### src/rtl/ma_pkg.sv
// Shared constants, types and helpers for the moving-average inverse decoder.
package ma_pkg;

   // Ceiling log2, usable in parameter expressions.
   function automatic int ma_clog2(input int v);
      int r;
      int t;
      r = 0;
      t = v - 1;
      while (t > 0) begin
         r++;
         t = t >>> 1;
      end
      return r;
   endfunction

   localparam int N  = 4;
   localparam int DW = 8;
   localparam int SW = DW + ma_clog2(N);

   typedef logic signed [DW-1:0] sample_t;
   typedef logic signed [SW-1:0] sum_t;
   typedef logic signed [SW+1:0] wide_t;

   typedef enum logic {ST_FILL, ST_RUN} state_t;

   // Clamp a wide difference to the sample range.
   function automatic sample_t sat_to_sample(input wide_t d);
      wide_t hi;
      wide_t lo;
      hi = wide_t'((2 ** (DW - 1)) - 1);
      lo = -hi - wide_t'(1);
      if (d > hi)      return sample_t'(hi);
      else if (d < lo) return sample_t'(lo);
      else             return d[DW-1:0];
   endfunction

endpackage

### src/rtl/ma_history_ring.sv
// N-entry ring of reconstructed samples; exposes the oldest entry x[n-N].
module ma_history_ring
   import ma_pkg::*;
#(
   parameter int N  = ma_pkg::N,
   parameter int DW = ma_pkg::DW
) (
   input  logic          system1000,
   input  logic          system1000_rstn,
   input  logic          i_we,
   input  logic [DW-1:0] i_wdata,
   output logic [DW-1:0] o_oldest
);

   localparam int PW = (ma_clog2(N) < 1) ? 1 : ma_clog2(N);

   logic [N-1:0][DW-1:0] r_mem;
   logic [PW-1:0]        r_wp;

   // The slot about to be overwritten holds the oldest sample (read-before-write).
   assign o_oldest = r_mem[r_wp];

   // Write the new sample over the oldest one and advance the pointer with wrap.
   always_ff @(posedge system1000 or negedge system1000_rstn) begin
      if (!system1000_rstn) begin
         r_mem <= '0;
         r_wp  <= '0;
      end else if (i_we) begin
         r_mem[r_wp] <= i_wdata;
         r_wp        <= (r_wp == PW'(N - 1)) ? '0 : r_wp + PW'(1);
      end
   end

endmodule

### src/rtl/moving_average_inverse.sv
// Reconstructs x[n] from an N-tap moving sum: x[n] = s[n] - s[n-1] + x[n-N].
module moving_average_inverse
   import ma_pkg::*;
#(
   parameter int N  = ma_pkg::N,
   parameter int DW = ma_pkg::DW,
   parameter int SW = DW + ma_clog2(N)
) (
   input  logic          system1000,
   input  logic          system1000_rstn,
   input  logic [SW-1:0] sum_i,
   input  logic          sum_valid_i,
   output logic [DW-1:0] x_o,
   output logic          x_valid_o,
   output logic          primed_o,
   output logic          ovf_o
);

   localparam int CW = ma_clog2(N + 1);

   state_t          r_state;
   logic [CW-1:0]   r_cnt;
   logic [SW-1:0]   r_s_prev;
   logic [DW-1:0]   w_oldest;
   logic [SW+1:0]   w_d;
   logic            w_pos;
   logic            w_neg;
   logic [DW-1:0]   w_y;

   ma_history_ring #(.N(N), .DW(DW)) u_ring (
      .system1000      (system1000),
      .system1000_rstn (system1000_rstn),
      .i_we            (sum_valid_i),
      .i_wdata         (w_y),
      .o_oldest        (w_oldest)
   );

   // Full-width difference; SW+2 bits holds every reachable value exactly.
   assign w_d = {{2{sum_i[SW-1]}}, sum_i}
              - {{2{r_s_prev[SW-1]}}, r_s_prev}
              + {{(SW+2-DW){w_oldest[DW-1]}}, w_oldest};

   // Out of range when the bits above the sample's sign bit disagree with the sign.
   assign w_pos = ~w_d[SW+1] &  (|w_d[SW:DW-1]);
   assign w_neg =  w_d[SW+1] & ~(&w_d[SW:DW-1]);
   assign w_y   = w_pos ? {1'b0, {(DW-1){1'b1}}} :
                  w_neg ? {1'b1, {(DW-1){1'b0}}} : w_d[DW-1:0];

   // Output registers, sticky overflow and FILL/RUN priming state machine.
   always_ff @(posedge system1000 or negedge system1000_rstn) begin
      if (!system1000_rstn) begin
         r_state   <= ST_FILL;
         r_cnt     <= '0;
         r_s_prev  <= '0;
         x_o       <= '0;
         x_valid_o <= 1'b0;
         primed_o  <= 1'b0;
         ovf_o     <= 1'b0;
      end else begin
         x_valid_o <= sum_valid_i;
         if (sum_valid_i) begin
            x_o      <= w_y;
            r_s_prev <= sum_i;
            if (w_pos || w_neg) ovf_o <= 1'b1;
            case (r_state)
               ST_FILL: begin
                  r_cnt <= r_cnt + CW'(1);
                  if (r_cnt == CW'(N - 1)) begin
                     r_state  <= ST_RUN;
                     primed_o <= 1'b1;
                  end
               end
               default: ;
            endcase
         end
      end
   end

endmodule

### config.mk
export PLATFORM = ihp-sg13g2
export DESIGN_NAME = moving_average_inverse
export DESIGN_NICKNAME = d
export VERILOG_FILES = /design/src/rtl/ma_pkg.sv /design/src/rtl/ma_history_ring.sv /design/src/rtl/moving_average_inverse.sv
export SDC_FILE = /design/constraint.sdc
export NUM_CORES = 1
export LEC_CHECK = 0
export BUFFER_PORTS_ARGS = -buffer_cell sg13g2_buf_2
export CAP_MARGIN = 20
export CELL_PAD_IN_SITES_DETAIL_PLACEMENT = 1
export CELL_PAD_IN_SITES_GLOBAL_PLACEMENT = 2
export CORE_ASPECT_RATIO = 0.8
export CORE_MARGIN = 17
export CORE_UTILIZATION = 44
export CTS_CLUSTER_DIAMETER = 50
export DETAILED_ROUTE_END_ITERATION = 10
export PLACE_DENSITY_LB_ADDON = 0.08
export SYNTH_ARGS = -nofsm -noshare
export SYNTH_HDL_FRONTEND = slang
export SYNTH_SLANG_ARGS = --single-unit
### constraint.sdc
create_clock -name system1000 -period 6.2 [get_ports system1000]
set_input_delay 1.24 -clock system1000 [delete_from_list [all_inputs] [get_ports system1000]]
set_output_delay 1.24 -clock system1000 [all_outputs]
set_load 0.01 [all_outputs]
# Word-level counts from Yosys, hierarchy flattened

Index checks and enable logic that the tools add are counted.

Output and inout port bits: 11
Word-level logic and storage cells: 42
Input port bits: 13
Bits in registers: 59

Bitwise logic cells: 5
Reductions and logical operators: 7
Add/subtract/negate cells: 4
Multiplexer cells: 10
Magnitude comparators: 2
Equal/unequal tests: 2

Operators with widths:

| kind                                                              | number |
|---|---|
| bitwise mux 32 bit                                                | 1 |
| two-way mux 8 bit                                                 | 4 |
| binary-select mux 8 bit (select 2 bit)                            | 1 |
| demux 8 bit (select 2 bit)                                        | 1 |
| adder 11 x 8 -> 12 bit                                            | 1 |
| subtractor 10 x 10 -> 11 bit                                      | 1 |
| AND reduction 2 bit                                               | 2 |
| AND reduction 4 bit                                               | 1 |
| OR reduction 4 bit                                                | 1 |
| adder 3 x 1 -> 3 bit, second input constant                       | 1 |
| == test 3 x 2 -> 1 bit, second input constant                     | 1 |
| less-than comparator 2 x 3 -> 1 bit, second input constant        | 1 |
| inverter 1 bit                                                    | 3 |
| AND reduction 3 bit                                               | 1 |
| adder 2 x 1 -> 2 bit, second input constant                       | 1 |
| AND 1 bit                                                         | 2 |
| == test 2 bit, second input constant                              | 1 |
| greater-or-equal comparator 2 x 1 -> 1 bit, second input constant | 1 |
| two-way mux 1 bit                                                 | 2 |
| two-way mux 2 bit                                                 | 1 |
| logical AND 1 bit                                                 | 1 |
| logical OR 1 bit                                                  | 1 |

# Depth between registers and ports, before layout

Gate-level depths: netlist of run 1.

Word-level depth: 9
Depth in mapped cells: 17
Depth with buffers taken out: 10

# Modules after synthesis

Synthesis of run 1 repeated with hierarchy kept, for this count alone.

Cell total of the unflattened synthesis: 376
Area total of the unflattened synthesis: 6827.5 µm²

By module, submodules not included:

| module                 | area each (µm²) | cells each | sequential area each (µm²) | instances |
|---|---|---|---|---|
| moving_average_inverse | 4111.4          | 290        | 1224.7                     | 1 |
| ma_history_ring        | 2716.2          | 86         | 1665.6                     | 1 |

# Least setup slack after synthesis of run 1

OpenSTA, ideal clock, no wires.

Path kind: in2reg
Start point: input sum_i[3]
End point: register u_ring.r_mem[10] (netlist name)
Required time: 6072 ps
Stages: 15
Buffers on the path: 5
Library setup time: 128 ps
Arrival: 2850 ps
Slack: 3221 ps
Path through: buf_1 xor2_1 xnor2_1 nor2b_1 nor3_1 a221oi_1 buf_2 a221oi_1 buf_2 or3_1 nand4_1 buf_2 buf_4 a221oi_1 a22oi_1

Cells in the longest elaborated chain, start to end: 8
Elaborated cells on any way between the ends: 11
Those cells by class: add/sub (2); mux (3); bitwise (4); reduce/logical (2)

Ends and longest elaborated chain:

| element                        | RTL line                     | text |
|---|---|---|
| start: declaration             | moving_average_inverse.sv:11 | `input logic [SW-1:0] sum_i,` |
| subtractor 10 x 10 -> 11 bit * | moving_average_inverse.sv:40 | `- {{2{r_s_prev[SW-1]}}, r_s_prev}` |
| adder 11 x 8 -> 12 bit *       | moving_average_inverse.sv:41 | `+ {{(SW+2-DW){w_oldest[DW-1]}}, w_oldest};` |
| AND reduction 4 bit            | moving_average_inverse.sv:45 | `assign w_neg = w_d[SW+1] & ~(&w_d[SW:DW-1]);` |
| inverter 1 bit                 | moving_average_inverse.sv:45 |  |
| AND 1 bit                      | moving_average_inverse.sv:45 |  |
| two-way mux 8 bit              | moving_average_inverse.sv:47 | `w_neg ? {1'b1, {(DW-1){1'b0}}} : w_d[DW-1:0];` |
| two-way mux 8 bit *            | moving_average_inverse.sv:46 | `assign w_y = w_pos ? {1'b0, {(DW-1){1'b1}}} :` |
| bitwise mux 32 bit *           | ma_history_ring.sv:29        | `r_mem[r_wp] <= i_wdata;` |
| end signal: indexed assignment | ma_history_ring.sv:29        |  |
| end: declaration               | ma_history_ring.sv:17        | `logic [N-1:0][DW-1:0] r_mem;` |

Mark *: on every way between the ends. The rest lies on a longest branch, timed or not.
A chain may end at the register's enable or synchronous reset.

# Worst setup path after layout of run 1

Start point: input sum_i[2]
End point: register u_ring.r_mem[0] (netlist name)

The elaborated chain is that of the path after synthesis.

==> results.cfg, run 1 <==
[status]
status = finished with violations
violations = fanout limit

[timing]
rsz0062_at_grt = false
max_freq_mhz = 275
drv_fanout = 1
fin_crit_sh = 0.587
slew-limit-headroom = 0.794
setup_viol = 0
tightest_slew_ps = 517
finalCriticalPeriod_ps = 3640
slew_violations = 0
fin_tns_setup_ps = 0
setup_slack_ps = 2560
hold_viol = 0
skew_ps = 7.41

[finish]
post-route-util = 0.501
layout-drive-gt1-share = 0.0950
num_antenna_cells = 0
nets = 515
syn2layout_area_growth_pct = 10.9

[clock_network]
clockRootBuffer = buf_8
numCtsBuffers = 17
clock_path_buffers = 2
holdBufCountCts = 0
path_clk_slew_ps = 30
clock_latency_ps = 290
clkSinkCount = 59
cts_tree = done
htree_num_levels = 4
cts_resized = 0
post-cts-setup-buffers = 0

[critical_path]
r2r_start = u_ring.r_wp[0]
worst-path-buf-inv = 3
cp.required_ps = 6360
worst_path_max_delay_cell = a221oi_1
cp_common_cell = o21ai_1
start_kind = input port
cp_max_fo = 8
arrival_ps = 3800
setup.reg_to_reg.worst_slack_ps = 2660
crit_type = in2reg
cp-end-kind = register
crit_family = compound AO/OA/AOI/OAI gates
r2r-end = u_ring.r_mem[0]
critPathMaxStageDelay_ps = 480
worstPathCellList = buf_2 -> nor2b_1 -> o21ai_1 -> a21oi_1 -> o21ai_1 -> a221oi_1 -> a221oi_1 -> o21ai_1 -> and4_1 -> o21ai_1 -> buf_1 -> buf_1 -> a22oi_1
reg2regPathDepth = 14

[logic_synthesis]
yosysWarningCount = 1
syn_area_per_cell_um2 = 16.2
yosysSeqAreaShare = 0.391
syn_inst = 458
synthTopCellsByArea = dfrbpq_1 39%, a221oi_1 8.6%, a22oi_1 5.4%, mux4_1 4.6%, xnor2_1 4.3%
syn_area_mm2 = 0.00740
synth_top_area_frac = 0.391
ys_ff_latch = 59
ys_top_cells_by_count = 59 x dfrbpq_1, 53 x inv_1, 44 x a221oi_1
synthFlopType = dfrbpq_1
yosysMostFrequentCell = dfrbpq_1
yosys.area.top_type = dfrbpq_1
ys_types = 32
syn_nets = 471

[die]
die_area_mm2 = 0.0269
tap_cells = 0
num_rows = 30
die_w_um = 179
io_pins = 24
core-area_mm2 = 0.0164
fp.dieH_um = 150
initial_core_util = 0.452

[global_routing]
overflow = 0
grt.metal2_usage = 0.184
grt_pass1_vias = 3932
grtUsagemetal3 = 0.140
grt_max_degree = 17
grtUsageTotal = 0.0800
antenna_found_initial = 0
grt.busiest_layer = Metal2
grt_pass1_wl_mm = 24.7
grt_use_metal4 = 0

[detailed_routing]
wl_metal2_mm = 7.60
drc = 0
drt_iter0_markers = 189
postRouteAntennaNets = 0
drt-vias-per-instance = 6.94
vias = 3503
firstDrtPassIters = 4
wl_metal3_mm = 7.45
wl_mm = 15.1
dr_wl_metal4_um = 59
wire_per_inst_um = 29.9

[worst_hold_path]
hold_path_end = primed_o
hold_class = reg2reg
hold_path_depth = 2
hp-start = primed_o

[run]
cap_viol_max_count = 0

[placed_design]
dp_slack_ps = 2310
globalplace.congestion = 0.464
io_buffers = 23
hpwl_mm = 11.5
-- cell usage in the layout, fill, tap and decap left out --
cell	count
buf_8	1
buf_1	42
xor2_1	14
o21ai_1	26
or4_1	3
a21o_1	2
a21oi_1	11
nand3b_1	4
nand2b_1	17
mux4_1	9
a221oi_1	44
or3_1	4
mux2_1	9
inv_1	58
or2_1	3
and3_1	3
nor3_2	7
buf_16	16
nor3_1	13
nor4_1	4
buf_2	23
nand4_1	2
xnor2_1	22
nor2b_1	12
nand2_1	19
and4_1	8
a22oi_1	37
dfrbpq_1	59
nor4_2	1
nand3_1	9
nor2_1	17
and2_1	6
-- sequential cells by signal (all words and copies together) (netlist names) --
signal        count
ovf_o             1
primed_o          1
r_cnt             3
r_s_prev         10
r_state           1
u_ring.r_mem     32
u_ring.r_wp       2
x_o               8
x_valid_o         1
-- per-layer routing --
layer,up-vias,part of all wire
Metal1,1806,-
Metal4,0,0.0039
Metal2,1679,0.50
Metal3,18,0.49
Metal5,-,0
-- final cells by class --
cell class	instances	area (um^2)
fill	1099	8180
timing repair buffer	65	513
clock inverter	5	27.2
sequential	59	2890
inverter	53	288
clock buffer	17	749
multi-input combinational	306	3740
-- worst max-delay path by stage --
stage | startpoint | end | slack (ps) | cells past startpoint
finish | sum_i[2] | u_ring.r_mem[0] | 2560 | 13
global route | sum_i[2] | x_o[6] | 2320 | 13
CTS | sum_i[2] | u_ring.r_mem[18] | 2620 | 13
detailed placement | sum_i[2] | u_ring.r_mem[0] | 2310 | 13
global placement | sum_i[2] | x_o[6] | 2300 | 13
floorplan | sum_i[3] | u_ring.r_mem[10] | 3220 | 15
-- worst min-delay path, cell delays in order, from the launching register on --
cell and delay (ps):
dfrbpq_1 170, inv_1 30, o21ai_1 40
-- logic make-up after synthesis --
family,share of synthesized area
AOI/OAI and AO/OA,0.189
xor gates and xnor gates,0.0706
buffers and inverters,0.104
DFF,0.391
muxes,0.0684
and+or+nand+nor,0.177
-- per-stage QoR --
step | instances | instance area [um^2] | hold WS [ps]
floorplan | 458 | 7400 | 262
global placement | 483 | 7430 | 271
detailed placement | 483 | 7430 | 279
CTS | 505 | 8210 | 284
global route | 505 | 8210 | 298
finish | 505 | 8210 | 281
Power of run 1 is not shown: default switching activity piles up to over one toggle a cycle in this logic, so the estimate is an artifact.
==> run 2: changes to the inputs <==
- CORE_UTILIZATION: 44 -> 38
- clock period: 6.2 -> 3.16 ns (I/O delays scaled with it)
==> run 2 against run 1 <==
Compared with the run above:
- the flow still finishes with violations (fanout limit)
- cell count increased by 2.2%
- clock skew decreased by 0.90 ps
- non-clock buffer count increased by 11
- via count increased by 0.74%
- first-iteration DRC count decreased by 1.6%
- critical path depth increased by 1
- global-route usage decreased by 0.77 points
- core utilization decreased by 5.8 points
- sequential share of layout area decreased by 0.53 points
- setup slack got worse by 2300 ps
- largest cell class unchanged
==> results.cfg, run 2 (synthesis gave the netlist of run 1 again) <==
[status]
status = finished with violations
violations = fanout limit

[die]
core-area_mm2 = 0.0188
num_rows = 32
io_pins = 24
fp.dieH_um = 159
die_area_mm2 = 0.0302
die_w_um = 190
tap_cells = 0
initial_core_util = 0.393

[critical_path]
worst_path_max_delay_cell = a221oi_1
cp_common_cell = a221oi_1
reg2regPathDepth = 14
cp-end-kind = register
critPathMaxStageDelay_ps = 420
crit_type = reg2reg
arrival_ps = 3010
crit_family = compound AO/OA/AOI/OAI gates
cp.required_ps = 3320
start_kind = register
setup.reg_to_reg.worst_slack_ps = 310
cp.depth = 14
worst-path-buf-inv = 4
worstPathCellList = buf_1 -> mux4_1 -> xnor2_1 -> nor2b_1 -> nor3_1 -> a221oi_1 -> a221oi_1 -> or3_1 -> nand4_1 -> buf_4 -> buf_4 -> buf_1 -> a221oi_1 -> a22oi_1
cp_max_fo = 8

[clock_network]
clock_path_buffers = 2
post-cts-setup-buffers = 0
numCtsBuffers = 17
clock_latency_ps = 290
cts_tree = done
clockRootBuffer = buf_8
path_clk_slew_ps = 30
clkSinkCount = 59
htree_num_levels = 4

[global_routing]
grt_pass1_vias = 3884
grt_max_degree = 17
antenna_found_initial = 0
overflow = 0
grtUsageTotal = 0.0723
grt_pass1_wl_mm = 25.2

[placed_design]
globalplace.congestion = 0.480
dp_slack_ps = 77.0
io_buffers = 23
hpwl_mm = 12.1

[finish]
layout-drive-gt1-share = 0.112
mostFrequentLayoutCells = 59 x dfrbpq_1, 58 x inv_1, 45 x buf_1
num_antenna_cells = 0
post-route-util = 0.443
regMostFlops = u_ring.r_mem
nets = 526
mostFrequentLayoutCell = dfrbpq_1
largest_register_ff_count = 32
syn2layout_area_growth_pct = 12.6
reg_top3 = u_ring.r_mem x32, r_s_prev x10, x_o x8

[detailed_routing]
vias = 3529
drt-vias-per-instance = 6.84
wl_mm = 15.7
drc = 0
postRouteAntennaNets = 0
drt_iter0_markers = 186
wire_per_inst_um = 30.3
firstDrtPassIters = 4

[timing]
rsz0062_at_grt = false
slew-limit-headroom = 0.827
setup_slack_ps = 311
hold_viol = 0
fin_tns_setup_ps = 0
slew_violations = 0
drv_fanout = 1
max_freq_mhz = 351
skew_ps = 6.51
fin_crit_sh = 0.902
tightest_slew_ps = 434
holdWs_ps = 283
setup_viol = 0
finalCriticalPeriod_ps = 2850

[worst_hold_path]
hold_class = reg2reg
hold_path_depth = 2

[run]
cap_viol_max_count = 0
## run 2: changes by cell type in the layout (fill, tap and decap cells not counted), sizes merged
cell / delta
buf: +11
## run 2: layer usage
metal / track usage / vias to the layer above / part of all wire / wire (um)
Metal1: - / 1835 / - / -
Metal4: 0 / 0 / 0.0045 / 70
Metal5: 0 / - / 0 / 0
Metal3: 0.131 / 32 / 0.51 / 7980
Metal2: 0.160 / 1662 / 0.49 / 7610
## run 2: worst reg2reg max path, delay by kind of cell, from the launching register on
kind	cells	stage delay (ps)
compound gates	4	840
buf+inv	4	560
simple gates	4	530
flops	1	350
mux	1	300
xor+xnor	1	140
## run 2: final cells by class
cell class                 count  area, um^2
clock buffer                  17         749
inverter                      53         288
timing repair buffer          76         624
multi-input combinational    306        3750
sequential                    59        2890
fill                        1277       10500
clock inverter                 5        27.2
## run 2: final timing paths
| path | start | end |
|---|---|---|
| hold reg to reg | primed_o | primed_o |
| min in group asynchronous | system1000_rstn | r_s_prev[0] |
| setup reg to reg | u_ring.r_wp[0] | x_o[3] |
| hold / removal | primed_o | primed_o |
| max in group asynchronous | system1000_rstn | x_o[5] |
| setup / recovery | u_ring.r_wp[0] | x_o[3] |
## run 2: per-stage QoR
step / area (um^2) / instances
finish: 8330 / 516
global route: 8330 / 516
CTS: 8320 / 516
detailed placement: 7540 / 494
global placement: 7540 / 494
floorplan: 7400 / 458
## run 2: what timing repair did
action                                  4_1_cts  5_1_grt
hold buffers                                  0        0
resized for setup                             0        3
endpoints found under the setup margin        0       17
Power of run 2 is left out for the same reason.
==> run 3: changes to the inputs <==
- CORE_UTILIZATION: 38 -> 42
- clock period: 3.16 -> 2.7 ns (I/O delays scaled with it)
==> run 3 against run 2 <==
Compared with the run above:
- sequential share of layout area decreased by 1.4 points
- fmax grew 12%
- clock-buffer cell count stayed put
- the flow still finishes with violations (fanout limit)
- critical path depth grew 1
- non-clock buffer count up 32
- highest routed layer unchanged
- critical path type unchanged
- final area grew 4.2%
- critical endpoint is now u_ring.r_mem[10]
- setup slack worse by 160 ps
==> results.cfg, run 3 (synthesis gave the netlist of run 1 again) <==
[status]
status = finished with violations
violations = fanout limit

[clock_network]
clockRootBuffer = buf_8
clkSinkCount = 59
clock_path_buffers = 2
htree_num_levels = 4
holdBufCountCts = 0
cts_tree = done
numCtsBuffers = 17
clock_latency_ps = 290
path_clk_slew_ps = 30

[finish]
post-route-util = 0.518
ff_latch_area_mm2 = 0.00289
syn2layout_area_growth_pct = 17.3
finalInstanceArea_mm2 = 0.00868
num_antenna_cells = 0
mostFrequentLayoutCells = 63 x buf_1, 58 x inv_1, 57 x dfrbpq_1
fillerInstances = 1136
nets = 558
multi_input_area_mm2 = 0.00376
instances_no_fill = 548
largest_register_ff_count = 32
mostFrequentLayoutCell = buf_1
reg_top3 = u_ring.r_mem x32, r_s_prev x10, x_o x8
layout-drive-gt1-share = 0.137
regMostFlops = u_ring.r_mem

[critical_path]
arrival_ps = 2710
cp.required_ps = 2860
cp-end-kind = register
r2r_start = u_ring.r_wp[0]
setup.reg_to_reg.worst_slack_ps = 150
r2r-end = u_ring.r_mem[10]
cp_max_fo = 8
start_kind = register
crit_type = reg2reg
reg2regPathDepth = 15

[timing]
fin_tns_setup_ps = 0
drv_fanout = 1
slew_violations = 0
tightest_slew_ps = 339
finalCriticalPeriod_ps = 2550
skew_ps = 4.90
max_freq_mhz = 392
hold_viol = 0
fin_crit_sh = 0.944
setup_viol = 0
slew-limit-headroom = 0.865

[worst_hold_path]
hold_class = reg2reg
hold_path_depth = 2
hp-start = primed_o
hold_path_end = primed_o

[die]
num_rows = 30
core-area_mm2 = 0.0168
initial_core_util = 0.441
io_pins = 24
die_w_um = 182
die_area_mm2 = 0.0279
fp.dieH_um = 153
tap_cells = 0

[global_routing]
grt_pass1_wl_mm = 25.1
grt_max_degree = 17
overflow = 0
antenna_found_initial = 0
grt_pass1_vias = 3973
grtUsageTotal = 0.0786

[placed_design]
globalplace.congestion = 0.468
placed_area_mm2 = 0.00774
dp.cells = 510
hpwl_mm = 12.2
io_buffers = 23

[run]
cap_viol_max_count = 0

[detailed_routing]
postRouteAntennaNets = 0
wl_mm = 16.1
firstDrtPassIters = 4
vias = 3746
wl_metal3_mm = 8.02
highest_layer = Metal4
drt_iter0_markers = 235
wl_metal2_mm = 7.68
wire_per_inst_um = 29.4
drc = 0
dr_wl_metal4_um = 400
drt-vias-per-instance = 6.84
==> run 3: cell types whose count changed in the layout (fill, tap and decap cells not counted) <==
cell,previous run,this run
dfrbpq_2,0,2
buf_4,3,2
a21oi_1,11,10
buf_2,28,37
buf_8,1,7
dfrbpq_1,59,57
buf_1,45,63
a21oi_2,0,1
==> run 3: worst max path at each step <==
stage,start,to,slack [ps]
after floorplan,sum_i[3],u_ring.r_mem[18],420
after global placement,u_ring.r_wp[0],x_o[2],-30
after detailed placement,u_ring.r_wp[0],u_ring.r_mem[16],-80
after CTS,u_ring.r_wp[1],u_ring.r_mem[16],40
after global routing,u_ring.r_wp[0],u_ring.r_mem[16],-50
final,u_ring.r_wp[0],u_ring.r_mem[10],150
==> run 3: per-stage QoR <==
step / hold slack, ps / worst slack [ps]
final: 278 / 152
after floorplan: 262 / 421
after global placement: 272 / -33.6
after global routing: 297 / -54.0
after detailed placement: 278 / -77.2
after CTS: 286 / 42.7
==> run 3: area by class of cell <==
type	instances	area share
sequential	59	0.333
inverter	53	0.0332
timing repair buffer	108	0.111
multi-input combinational	306	0.433
clock inverter	5	0.00314
clock buffer	17	0.0863
==> run 3: critical path, cell delays in order (launching register included) <==
cell,delay (ps)
dfrbpq_2,270
mux4_1,290
xnor2_1,140
nor2b_1,100
or3_1,180
a221oi_1,170
buf_2,140
a221oi_1,70
buf_2,130
buf_1,80
o21ai_1,80
nand4_1,220
buf_8,150
buf_2,130
a221oi_1,180
a22oi_1,90
==> run 3: repair_timing <==
item / in CTS / in global routing
pin swaps: 1 / 11
setup buffers: 4 / 12
resized for setup: 1 / 6
setup endpoints to repair: 35 / 35
==> run 3: layer usage <==
layer	up-vias	track usage
Metal4	0	0.000482
Metal3	78	0.141
Metal5	-	0
Metal1	1896	-
Metal2	1772	0.176
Power of run 3 is left out for the same reason.
